**config.mk**
```make
export PLATFORM = ihp-sg13g2
export DESIGN_NAME = io_input_port
export DESIGN_NICKNAME = d
export VERILOG_FILES = /design/src/rtl/io_input_port.sv
export SDC_FILE = /design/constraint.sdc
export NUM_CORES = 1
export LEC_CHECK = 0
export BUFFER_PORTS_ARGS = -buffer_cell sg13g2_buf_2
export CAP_MARGIN = 20
export CORE_ASPECT_RATIO = 1.25
export CORE_MARGIN = 20
export CORE_UTILIZATION = 51
export DETAILED_ROUTE_END_ITERATION = 8
export GPL_ROUTABILITY_DRIVEN = 0
export PLACE_DENSITY = 0.78
export SYNTH_ARGS = -nofsm -noshare
export SYNTH_HDL_FRONTEND = slang
export SYNTH_SLANG_ARGS = --single-unit
```
**constraint.sdc**
```tcl
create_clock -name clk -period 1.5 [get_ports clk]
set_clock_uncertainty 0.15 [all_clocks]
set_input_delay 0.15 -clock clk [delete_from_list [all_inputs] [get_ports clk]]
set_output_delay 0.15 -clock clk [all_outputs]
set_load 0.03 [all_outputs]
```
**src/rtl/io_input_port.sv**
```systemverilog
// io_input_port: handshaked input port that captures the user switches when a
// debounced confirm button is pressed while the processor waits on an IN.
module io_input_port #(
    parameter int unsigned DEBOUNCE_CYCLES = 50000
) (
    input  logic        clk,
    input  logic        reset,
    input  logic        in_req,
    input  logic        in_ack,
    input  logic        button,
    input  logic [15:0] switches,
    output logic        ready,
    output logic [31:0] data_out,
    output logic        waiting
);

    localparam int unsigned CNT_W  = 16;
    localparam int unsigned DATA_W = 32;
    localparam int unsigned SW_W   = 16;

    typedef enum logic [1:0] {
        IDLE    = 2'd0,
        ARMED   = 2'd1,
        FULL    = 2'd2,
        RELEASE = 2'd3
    } state_t;

    state_t             state;
    logic               sync1;
    logic               sync2;
    logic               btn_db;
    logic [CNT_W-1:0]   counter;

    logic               differ_c;
    logic               toggle_c;
    logic               press_c;

    // Debounce decisions for the current edge; a press is a 0->1 toggle.
    assign differ_c = (sync2 != btn_db);
    assign toggle_c = differ_c && (counter == CNT_W'(DEBOUNCE_CYCLES - 1));
    assign press_c  = toggle_c && !btn_db;

    // Two-flop synchronizer for the asynchronous button.
    always_ff @(posedge clk) begin
        if (reset) begin
            sync1 <= 1'b0;
            sync2 <= 1'b0;
        end else begin
            sync1 <= button;
            sync2 <= sync1;
        end
    end

    // Accept a level change only after it has been stable long enough.
    always_ff @(posedge clk) begin
        if (reset) begin
            btn_db  <= 1'b0;
            counter <= '0;
        end else if (toggle_c) begin
            btn_db  <= ~btn_db;
            counter <= '0;
        end else if (differ_c) begin
            counter <= counter + CNT_W'(1);
        end else begin
            counter <= '0;
        end
    end

    // Request/capture/acknowledge/release sequencing with registered outputs.
    always_ff @(posedge clk) begin
        if (reset) begin
            state    <= IDLE;
            ready    <= 1'b0;
            waiting  <= 1'b0;
            data_out <= '0;
        end else begin
            case (state)
                IDLE: begin
                    // A button still held from before must be released first.
                    if (in_req && !btn_db) begin
                        state   <= ARMED;
                        waiting <= 1'b1;
                    end
                end
                ARMED: begin
                    if (press_c) begin
                        state    <= FULL;
                        ready    <= 1'b1;
                        waiting  <= 1'b0;
                        data_out <= {(DATA_W - SW_W)'(0), switches};
                    end else if (!in_req) begin
                        state   <= IDLE;
                        waiting <= 1'b0;
                    end
                end
                FULL: begin
                    if (in_ack) begin
                        state <= RELEASE;
                        ready <= 1'b0;
                    end
                end
                RELEASE: begin
                    if (!btn_db && !in_req) begin
                        state <= IDLE;
                    end
                end
                default: begin
                    state   <= IDLE;
                    ready   <= 1'b0;
                    waiting <= 1'b0;
                end
            endcase
        end
    end

endmodule

```
* Word-level counts from Yosys, hierarchy flattened *
Index checks and enable logic that the tools add are counted.

word-level totals
  flip-flop bits (word level) = 39
  input bits = 21
  output and inout bits = 34
  logic and storage cells = 48

cells by class
  add/subtract/negate cells = 1
  equality and inequality tests = 10
  multiplexer cells = 13
  bitwise logic cells = 2
  reduce and logical (&&, ||, !) cells = 14

operators by type and width
  kind                                                                    number
  16-bit by 1-bit adder with 16-bit output (second input constant)        1
  16-bit equality test (second input constant)                            1
  2-bit 2-to-1 mux                                                        5
  2-bit != test (second input constant)                                   4
  2-bit case mux with 4 select lines                                      1
  3-bit AND reduction                                                     2
  1-bit 2-to-1 mux                                                        5
  2-bit equality test (second input constant)                             2
  1-bit logical AND                                                       4
  1-bit case mux with 2 select lines                                      2
  4-bit AND reduction                                                     1
  2-bit nonzero test                                                      2
  3-bit != test (second input constant)                                   1
  3-bit OR reduction                                                      1
  2-bit by 1-bit equality test with 1-bit output (second input constant)  1
  1-bit zero test                                                         2
  2-bit zero test                                                         1
  1-bit NOT                                                               2
  2-bit AND reduction                                                     1
  1-bit != test                                                           1

* Depth between registers and ports, before layout *
Gate-level depths: netlist of the first run.

  depth in word-level cells = 5
  mapped depth = 7
  depth with buffers taken out = 5

* Worst setup path after synthesis of the first run *
No wires, ideal clock.

  path kind = reg2reg
  start point = reg counter[1]
  end point = reg data_out[15]
  library setup time = 126 ps
  data arrival time = 1,056 ps
  data required time = 1,224 ps
  setup slack = 168 ps
  cell stages (with the launch flop) = 8
  path buffers = 2
  clock period less this slack = 1,332 ps
  cells stage by stage = dfrbpq_1 > nand4_1 > nor4_2 > and4_1 > buf_8 > buf_16 > nand2b_1 > a21oi_1

on the way
  word-level cells in the longest chain between the ends = 4

ends and longest elaborated chain
  item                           RTL line  RTL
  start: declaration             32        logic [CNT_W-1:0] counter;
  start signal: assignment       63        counter <= counter + CNT_W'(1);
  16-bit equality test           40        assign toggle_c = differ_c && (counter == CNT_W'(DEBOUNCE_CYCLES - 1));
  1-bit logical AND              40
  1-bit logical AND              41        assign press_c = toggle_c && !btn_db;
  2-bit AND reduction (no line)  n/a
  end signal: assignment         90        data_out <= {(DATA_W - SW_W)'(0), switches};
  end: declaration               13        output logic [31:0] data_out,

No other way between the ends.
A chain may end at the register's enable or synchronous reset.

* Worst setup path in the final report of the first run *
  start point = reg counter[3]
  end point = reg data_out[11]

Same word-level chain as after synthesis.

==> out/results.ini, run 1 <==
[critical_path]
critPathSlowestCell=and4_2
cp_max_fo=8
cp_slowest_stage_delay_ps=260
crit_chain=nand4_1 > nor4_2 > and4_2 > buf_1 > nand2b_1 > a21oi_1
crit_family=simple AND/OR/NAND/NOR gates
worst-path-buf-inv=1
cp_data_arrival_time_ps=1340
startpoint_type=register
cp.required_ps=1450
end_kind=register
critical_path_class=register to register

[synth]
synth-seq-cells=39
yosysUniqueCellTypes=27
ys_warn_count=1
synthCells=200
yosysSeqAreaShare=0.546
avgSynthCellArea_um2=17.5
syn-cell-area_um2=3500

[placement]
io_buffers=38
dp_hpwl_um=4580
place_inst=282

[power_and_ir_drop]
vdd_ir_drop_max_mv=1.80
p_seq_frac=0.717
power.share.switching=0.147
clkPwrFrac=0.226
p_leak_nw=143
p_switching_mw=0.289
p_int_mw=1.68
pwr-share-comb=0.056
fin_total_pwr_mw=1.97
power_density_nw_per_um2=437

[die]
die_w_um=114
fp.coreArea_um2=6380
fp-row-count=23
dieArea_um2=15100
floorplan.tapcells=0
num_io_pins=55
start_util=0.548
die_y_um=133

[clocking]
htreeDepth=3
ctsRootBufferMaster=buf_4
cts_tree=done
cts_buffers=9
path_clk_slew_ps=40
cts_buffer_depth=2
cts.sinks=39
insertion_delay_ps=220

[cells_and_area]
stdcell_count=313
antennaDiodeCount=0
drive_gt1_frac=0.166
layout.nets=335
multiInputGateArea_um2=1240
register_area_um2=1910
synthToLayoutAreaGrowth_pct=29.0
num-fill-cells=292

[route]
drc_errors=0
num_vias=1520
drtIter0Drc=97
viasPerCell=4.86
drt-total-wl_um=6400
drtPass1Iterations=4
post_drt_wl_per_cell_um=20.5
drtAntennaViolNets=0

[sta]
worstMarginPinSlew_ps=291
max_freq_mhz=715
hold_viol_final=0
setup_viol=0
relSlewSlack=0.884
drv_fanout=0
setup_tns_ps=0
fin_crit_sh=0.932
drv_slew=0
timing.hold.ws_ps=113
grt_setup_unrepaired=true
min_period_ps=1400

[status]
run_status=finished, final reports clean

[grt]
overflow=0
grt_pass1_wl_um=9590
grtUsageTotal=0.0593
grt_start_max_net_pins=9
grt_pass1_vias=1474
antenna_found_initial=0

[flow_run]
maxCapViolCount=0

[worst_hold_path]
hp-class=register to register

-- through the flow --
step | util | cell area [um2] | setup slack, ps
after global placement | 0.631 | 4030 | 114
after floorplan | - | 3880 | 168
final | 0.707 | 4510 | 101
after detailed placement | 0.631 | 4030 | 16.7
after global routing | 0.707 | 4510 | -21.2
after CTS | 0.701 | 4480 | 2.02
-- timing repair --
action                                 CTS  global route
setup buffers                            0             1
endpoints found under the hold margin   19             1
resized for setup                        0             3
setup endpoints to repair                0            29
hold buffers                            19             1
-- final cells by class --
type | instances | area share
clock inverters | 1 | 0.00121
flip-flops and latches | 39 | 0.423
tie cells | 55 | 0.0884
repair buffers | 75 | 0.177
clock buffers | 9 | 0.0289
multi-input cells | 129 | 0.275
inverters | 5 | 0.00603
-- worst paths after layout --
kind | depth (start not counted) | slack (ps) | startpoint | endpoint
setup reg to reg | 6 | 100 | counter[3] | data_out[11]
hold reg to reg | 1 | 110 | sync1 | sync2
hold / removal | 1 | 110 | sync1 | sync2
setup / recovery | 6 | 100 | counter[3] | data_out[11]
-- routing by layer --
metal / part of all wire / track usage / wire, um / vias up
Metal1: - / - / - / 841
Metal2: 0.61 / 0.176 / 3940 / 641
Metal5: 0.0048 / 0 / 31 / -
Metal3: 0.35 / 0.0727 / 2270 / 35
Metal4: 0.027 / 0 / 170 / 3
-- power by group through the flow --
stage	clock, mW	combinational (mW)	sequential [mW]
after floorplan	0	0.0558	1.43
after global routing	0.500	0.120	1.41
after CTS	0.464	0.104	1.41
final	0.446	0.111	1.41
after detailed placement	0	0.0740	1.43
after global placement	0	0.0741	1.43
-- state kept, by name (all words and copies together) (netlist names) --
name and flops:
data_out 16, state 2, sync2 1, counter 16
sync1 1, waiting 1, btn_db 1, ready 1
-- synthesized netlist by cell type (all sizes together) --
cell    number  area share
o21ai        2      0.0052
nand2       25       0.052
nand3b       1      0.0036
buf         25       0.090
or2          1      0.0026
nand4        5       0.016
a21o         1      0.0036
nor4         3       0.012
nor2        19       0.039
and3         1      0.0036
a21oi       20       0.052
nand3        5       0.013
a221oi       1      0.0041
nor3         6       0.016
nor2b        3      0.0078
inv          5      0.0078
dfrbpq      39        0.55
and4         2      0.0083
xor2        10       0.041
nand2b      18       0.047
tiehi        1      0.0021
tielo        1      0.0021
xnor2        6       0.025
-- worst register-to-register path: stages (launching register included) --
cell and delay, ps:
dfrbpq_1 200, nand4_1 170, nor4_2 170, and4_2 260, buf_1 160, nand2b_1 100
a21oi_1 60
-- placed cells by master (no fill, tap or decap), drive strengths merged --
master and instances:
tiehi 39, xnor2 6, nor2 19, nand3b 1
o21ai 2, and4 2, nand2 25, nor3 6
or2 1, inv 6, dlygate4sd3 20, nor2b 3
a221oi 1, nand4 5, and3 1, dfrbpq 39
a21oi 20, buf 64, nor4 3, nand2b 18
a21o 1, nand3 5, tielo 16, xor2 10
-- cell families after synthesis --
kind of cell | Yosys count | share of synthesized area
simple gates | 89 | 0.220
buf+inv | 30 | 0.0980
other cells | 2 | 0.00415
flops | 39 | 0.546
compound gates | 24 | 0.0648
xor+xnor | 16 | 0.0664
Note: power is estimated with default switching activity, not from simulation.
==> inputs of run 2 (changes only) <==
- RECOVER_POWER: default -> 100
==> run 2 against run 1 <==
  * Count of clock-buffer cells in the layout unchanged
  * Final area decreased by 0.72%
  * Via count increased by 0.26%
  * Sequential cell count unchanged
  * Register-to-register slack is essentially flat
  * Setup slack got worse by 4.7 ps
  * Critical path depth stayed put
  * Worst hold slack is essentially flat
  * Global-route usage is the same
  * First-iteration DRC count is 6.2% lower
  * Critical path type unchanged
==> out/results.ini, run 2 (synthesized netlist as in run 1, its figures left out) <==
[critical_path]
critical_path_class=register to register
crit_chain=nand4_1 > nor4_2 > and4_2 > buf_1 > nand2b_1 > a21oi_1
critPathSlowestCell=and4_2
cp.required_ps=1450  ; about the same
startpoint_type=register
end_kind=register
worst-path-buf-inv=1  ; unchanged
cp_max_fo=8  ; unchanged
cp_data_arrival_time_ps=1350  ; about the same
crit_family=simple AND/OR/NAND/NOR gates
cp_slowest_stage_delay_ps=270  ; about the same

[power_and_ir_drop]
vdd_ir_drop_max_mv=1.81  ; +0.50%
pwr-share-comb=0.056  ; about the same
clkPwrFrac=0.227  ; about the same
p_switching_mw=0.291  ; +0.40%
power_density_nw_per_um2=440  ; +0.76%
p_int_mw=1.68  ; about the same
p_leak_nw=141  ; -0.83%
fin_total_pwr_mw=1.97  ; about the same
p_seq_frac=0.717  ; about the same
power.share.switching=0.147  ; +0.000533

[route]
drt-total-wl_um=6380  ; -0.42%
wl_metal2_um=3950  ; +0.46%
dr.max_layer_used=Metal5
metal3_length_um=2250  ; -0.53%
post_drt_wl_per_cell_um=20.4  ; -0.42%
drc_errors=0  ; unchanged
viasPerCell=4.87  ; +0.26%
num_vias=1524  ; +0.26%
drtPass1Iterations=4  ; unchanged
drtAntennaViolNets=0  ; unchanged
metal4_length_um=136  ; -20%
drtIter0Drc=91  ; -6.2%

[placement]
io_buffers=38  ; unchanged
dp_slack_ps=16.7  ; unchanged
place_inst=282  ; unchanged
dp_hpwl_um=4580  ; unchanged

[clocking]
cts.sinks=39  ; unchanged
path_clk_slew_ps=40  ; about the same
cts_buffer_depth=2  ; unchanged
ctsRootBufferMaster=buf_4
htreeDepth=3  ; unchanged
cts_tree=done
cts_buffers=9  ; unchanged
insertion_delay_ps=220  ; about the same

[sta]
drv_slew=0  ; unchanged
max_freq_mhz=713  ; -0.34%
grt_setup_unrepaired=true
drv_fanout=0  ; unchanged
setup_viol=0  ; unchanged
fin_crit_sh=0.936  ; +0.00316
relSlewSlack=0.884  ; about the same
hold_viol_final=0  ; unchanged
setup_tns_ps=0  ; unchanged
setup_ws_ps=96.7  ; -4.74 ps
min_period_ps=1400  ; +4.74 ps
worstMarginPinSlew_ps=291  ; +0.160 ps

[grt]
overflow=0  ; unchanged
grtUsageTotal=0.0593  ; unchanged
grt_pass1_vias=1474  ; unchanged
grt_start_max_net_pins=9  ; unchanged
grt_pass1_wl_um=9590  ; unchanged
antenna_found_initial=0  ; unchanged

[cells_and_area]
layout_common_cells=39 x dfrbpq_1, 39 x tiehi, 33 x buf_1, 25 x nand2_1, 22 x buf_2
stdcell_count=313  ; unchanged
drive_gt1_frac=0.109  ; -0.0575
layout.nets=335  ; unchanged
reg.largest.list=counter x16, data_out x16, state x2
fin_util=0.702  ; -0.00511
synthToLayoutAreaGrowth_pct=28.1
antennaDiodeCount=0  ; unchanged

[die]
start_util=0.548  ; unchanged
fp-row-count=23  ; unchanged
floorplan.tapcells=0  ; unchanged
fp.coreArea_um2=6380  ; unchanged
num_io_pins=55  ; unchanged
die_w_um=114  ; unchanged
die_y_um=133  ; unchanged
dieArea_um2=15100  ; unchanged

[worst_hold_path]
hp-class=register to register

[flow_run]
maxCapViolCount=0  ; unchanged

[status]
run_status=finished, final reports clean

-- run 2: final timing paths --
path	start	endpoint	slack, ps	cells past startpoint
hold reg to reg	sync1	sync2	110	1
setup / recovery	counter[3]	data_out[10]	100	6
hold / removal	sync1	sync2	110	1
setup reg to reg	counter[3]	data_out[10]	100	6
-- run 2: through the flow --
| stage | instance area, um2 | hold slack, ps |
|---|---|---|
| floorplan | 3880 | 90.1 |
| global placement | 4030 | 103 |
| CTS | 4480 | 6.02 |
| global route | 4480 | 127 |
| finish | 4480 | 114 |
| detailed placement | 4030 | 105 |
-- run 2: timing repair --
action                                  in CTS  in global routing
endpoints found under the setup margin       0                 29
gates resized for setup                      0                  3
hold endpoints to repair                    19                  1
setup buffers                                0                  1
hold buffers                                19                  1
-- run 2: power groups by stage --
stage	Combinational, mW	Clock, mW	Sequential, mW
floorplan	0.0558	0	1.43
global placement	0.0741	0	1.43
detailed placement	0.0740	0	1.43
CTS	0.104	0.464	1.41
global route	0.120	0.500	1.41
finish	0.111	0.448	1.41
-- run 2: layer usage --
layer / vias to the layer above / GRT usage
Metal5: - / 0
Metal4: 3 / 0
Metal3: 31 / 0.0727
Metal2: 647 / 0.176
Metal1: 843 / -
-- run 2: cell type report --
| class | instances | area, um2 |
|---|---|---|
| Sequential cell | 39 | 1910 |
| Fill cell | 301 | 1900 |
| Multi-Input combinational cell | 129 | 1240 |
| Timing Repair Buffer | 75 | 766 |
| Tie cell | 55 | 399 |
| Clock buffer | 9 | 131 |
| Inverter | 5 | 27.2 |
| Clock inverter | 1 | 5.44 |
==> inputs of run 3 (changes only) <==
- CORE_UTILIZATION: 51 -> 45
- PLACE_DENSITY: 0.78 -> 0.7
==> run 3 against run 2 <==
  * Final area grew 0.40%
  * First-iteration DRC count down 62%
  * Routed wire length is 7.2% lower
  * Fmax down 0.60%
  * Sequential cell count unchanged
  * Register-to-register slack about the same
  * Largest power group unchanged
  * Highest routed layer is now Metal4
==> out/results.ini, run 3 (synthesized netlist as in run 1, its figures left out) <==
[placement]
io_buffers=38  ; unchanged
dp_hpwl_um=4480  ; -2.2%
dp_slack_ps=61.4  ; +44.7 ps
place_area_um2=4070  ; +0.99%

[route]
viasPerCell=4.80  ; -1.5%
drt-total-wl_um=5910  ; -7.2%
drc_errors=0  ; unchanged
wl_metal2_um=3640  ; -7.8%
drtAntennaViolNets=0  ; unchanged
num_vias=1506  ; -1.2%
drtIter0Drc=35  ; -62%
metal4_length_um=94  ; -31%
dr.max_layer_used=Metal4
post_drt_wl_per_cell_um=18.8  ; -7.5%
drtPass1Iterations=4  ; unchanged
metal3_length_um=2180  ; -3.5%

[cells_and_area]
num-fill-cells=398  ; +32%
layout.nets=336  ; +0.30%
layout_common_cells=39 x dfrbpq_1, 39 x tiehi, 35 x buf_1, 24 x nand2_1
synthToLayoutAreaGrowth_pct=28.6
drive_gt1_frac=0.105  ; -0.00353
final_cell_area_um2=4500  ; +0.40%
antennaDiodeCount=0  ; unchanged
reg.largest.list=counter x16, data_out x16, state x2

[critical_path]
cp_data_arrival_time_ps=1370  ; +20 ps
startpoint_type=register
reg2reg_slack_ps=90  ; about the same
critical_path_class=register to register
cp.required_ps=1460  ; about the same
r2r-start=counter[3]
crit_chain=nand4_1 > nor4_2 > and4_1 > buf_8 > buf_1 > nand2b_1 > a21oi_1
end_kind=register
rr_endpoint=data_out[5]
cp_slowest_stage_delay_ps=220  ; -50 ps
cp_max_fo=8  ; unchanged
critPathSlowestCell=and4_1
r2r.worst_path.cells=7  ; +1

[flow_run]
maxCapViolCount=0  ; unchanged

[die]
start_util=0.473  ; -0.0748
fp.coreArea_um2=7390  ; +16%
floorplan.tapcells=0  ; unchanged
die_w_um=119  ; +4.2%
dieArea_um2=16500  ; +8.9%
num_io_pins=55  ; unchanged
die_y_um=139  ; +4.5%
fp-row-count=25  ; +8.7%

[grt]
grt_pass1_wl_um=9370  ; -2.3%
overflow=0  ; unchanged
grtUsageTotal=0.0521  ; -0.00720
grt_start_max_net_pins=9  ; unchanged
grt_pass1_vias=1542  ; +4.6%
antenna_found_initial=0  ; unchanged

[sta]
hold_viol_final=0  ; unchanged
setup_viol=0  ; unchanged
setup_tns_ps=0  ; unchanged
drv_slew=0  ; unchanged
max_freq_mhz=708  ; -0.60%
setup_ws_ps=88.2  ; -8.47 ps
worstMarginPinSlew_ps=255  ; -36.3 ps
drv_fanout=0  ; unchanged
timing.hold.ws_ps=24.0  ; -89.6 ps
relSlewSlack=0.898  ; +0.0145
grt_setup_unrepaired=false
fin_crit_sh=0.941  ; +0.00565
min_period_ps=1410  ; +8.47 ps

[power_and_ir_drop]
p_int_mw=1.68  ; about the same
p_leak_nw=201  ; +42%
p_seq_frac=0.716  ; about the same
power.share.switching=0.149  ; +0.00177
power_density_nw_per_um2=439  ; -0.27%
clkPwrFrac=0.229  ; +0.002
pwr-share-comb=0.055  ; about the same
vdd_ir_drop_max_mv=2.25  ; +24%
p_switching_mw=0.294  ; +1.3%

[worst_hold_path]
hp-class=primary input to register
hold_start=in_ack
hold_depth=4  ; +3
whs_endpoint=ready

[clocking]
cts_buffer_depth=2  ; unchanged
ctsRootBufferMaster=buf_4
htreeDepth=3  ; unchanged
cts.sinks=39  ; unchanged
insertion_delay_ps=230  ; about the same
cts_tree=done
cts_buffers=9  ; unchanged
path_clk_slew_ps=40  ; about the same

[status]
run_status=finished, final reports clean

[run 3: worst max-delay path by stage]
stage	startpoint	to	slack, ps	depth (start not counted)
detailed placement	counter[2]	data_out[5]	60	7
CTS	counter[2]	data_out[5]	50	7
global placement	counter[2]	data_out[8]	110	7
finish	counter[3]	data_out[5]	90	7
global route	counter[3]	data_out[5]	8	7
floorplan	counter[1]	data_out[15]	170	7
[run 3: worst max-delay path, delay by kind of cell (launching register included)]
kind | cells | cell delay [ps]
DFF | 1 | 210
buffers and inverters | 2 | 230
AOI/OAI and AO/OA | 1 | 60
and+or+nand+nor | 4 | 640
[run 3: power by group through the flow]
stage               combinational [mW]  clock [mW]  sequential, mW
floorplan                       0.0558           0            1.43
global placement                0.0741           0            1.43
detailed placement              0.0744           0            1.43
CTS                              0.104       0.469            1.41
global route                     0.118       0.498            1.41
finish                           0.108       0.453            1.41
[run 3: area by class of cell]
type                            instances  area, um2  share of cell area
Clock buffer                            9        131              0.0290
Sequential cell                        39       1910               0.425
Tie cell                               55        399              0.0887
Timing Repair Buffer                   76        793               0.176
Inverter                                5       27.2             0.00605
Multi-Input combinational cell        129       1230               0.274
Clock inverter                          1       5.44             0.00121
[run 3: metrics by stage]
| step | util | power [mW] | std cells |
|---|---|---|---|
| finish | 0.609 | 1.97 | 314 |
| floorplan | - | 1.49 | 253 |
| global route | 0.609 | 2.03 | 314 |
| global placement | 0.550 | 1.50 | 283 |
| detailed placement | 0.550 | 1.51 | 283 |
| CTS | 0.611 | 1.99 | 312 |
[run 3: routing by layer]
metal / vias to the layer above / global-route usage
Metal5: - / 0
Metal4: 0 / 0
Metal3: 20 / 0.0716
Metal2: 638 / 0.146
Metal1: 848 / -
[run 3: what timing repair did]
item                                    4_1_cts  5_1_grt
gates resized for setup                       0        1
endpoints found under the hold margin        20        0
endpoints found under the setup margin        0       19
hold buffers                                 19        0
setup buffers                                 0        2
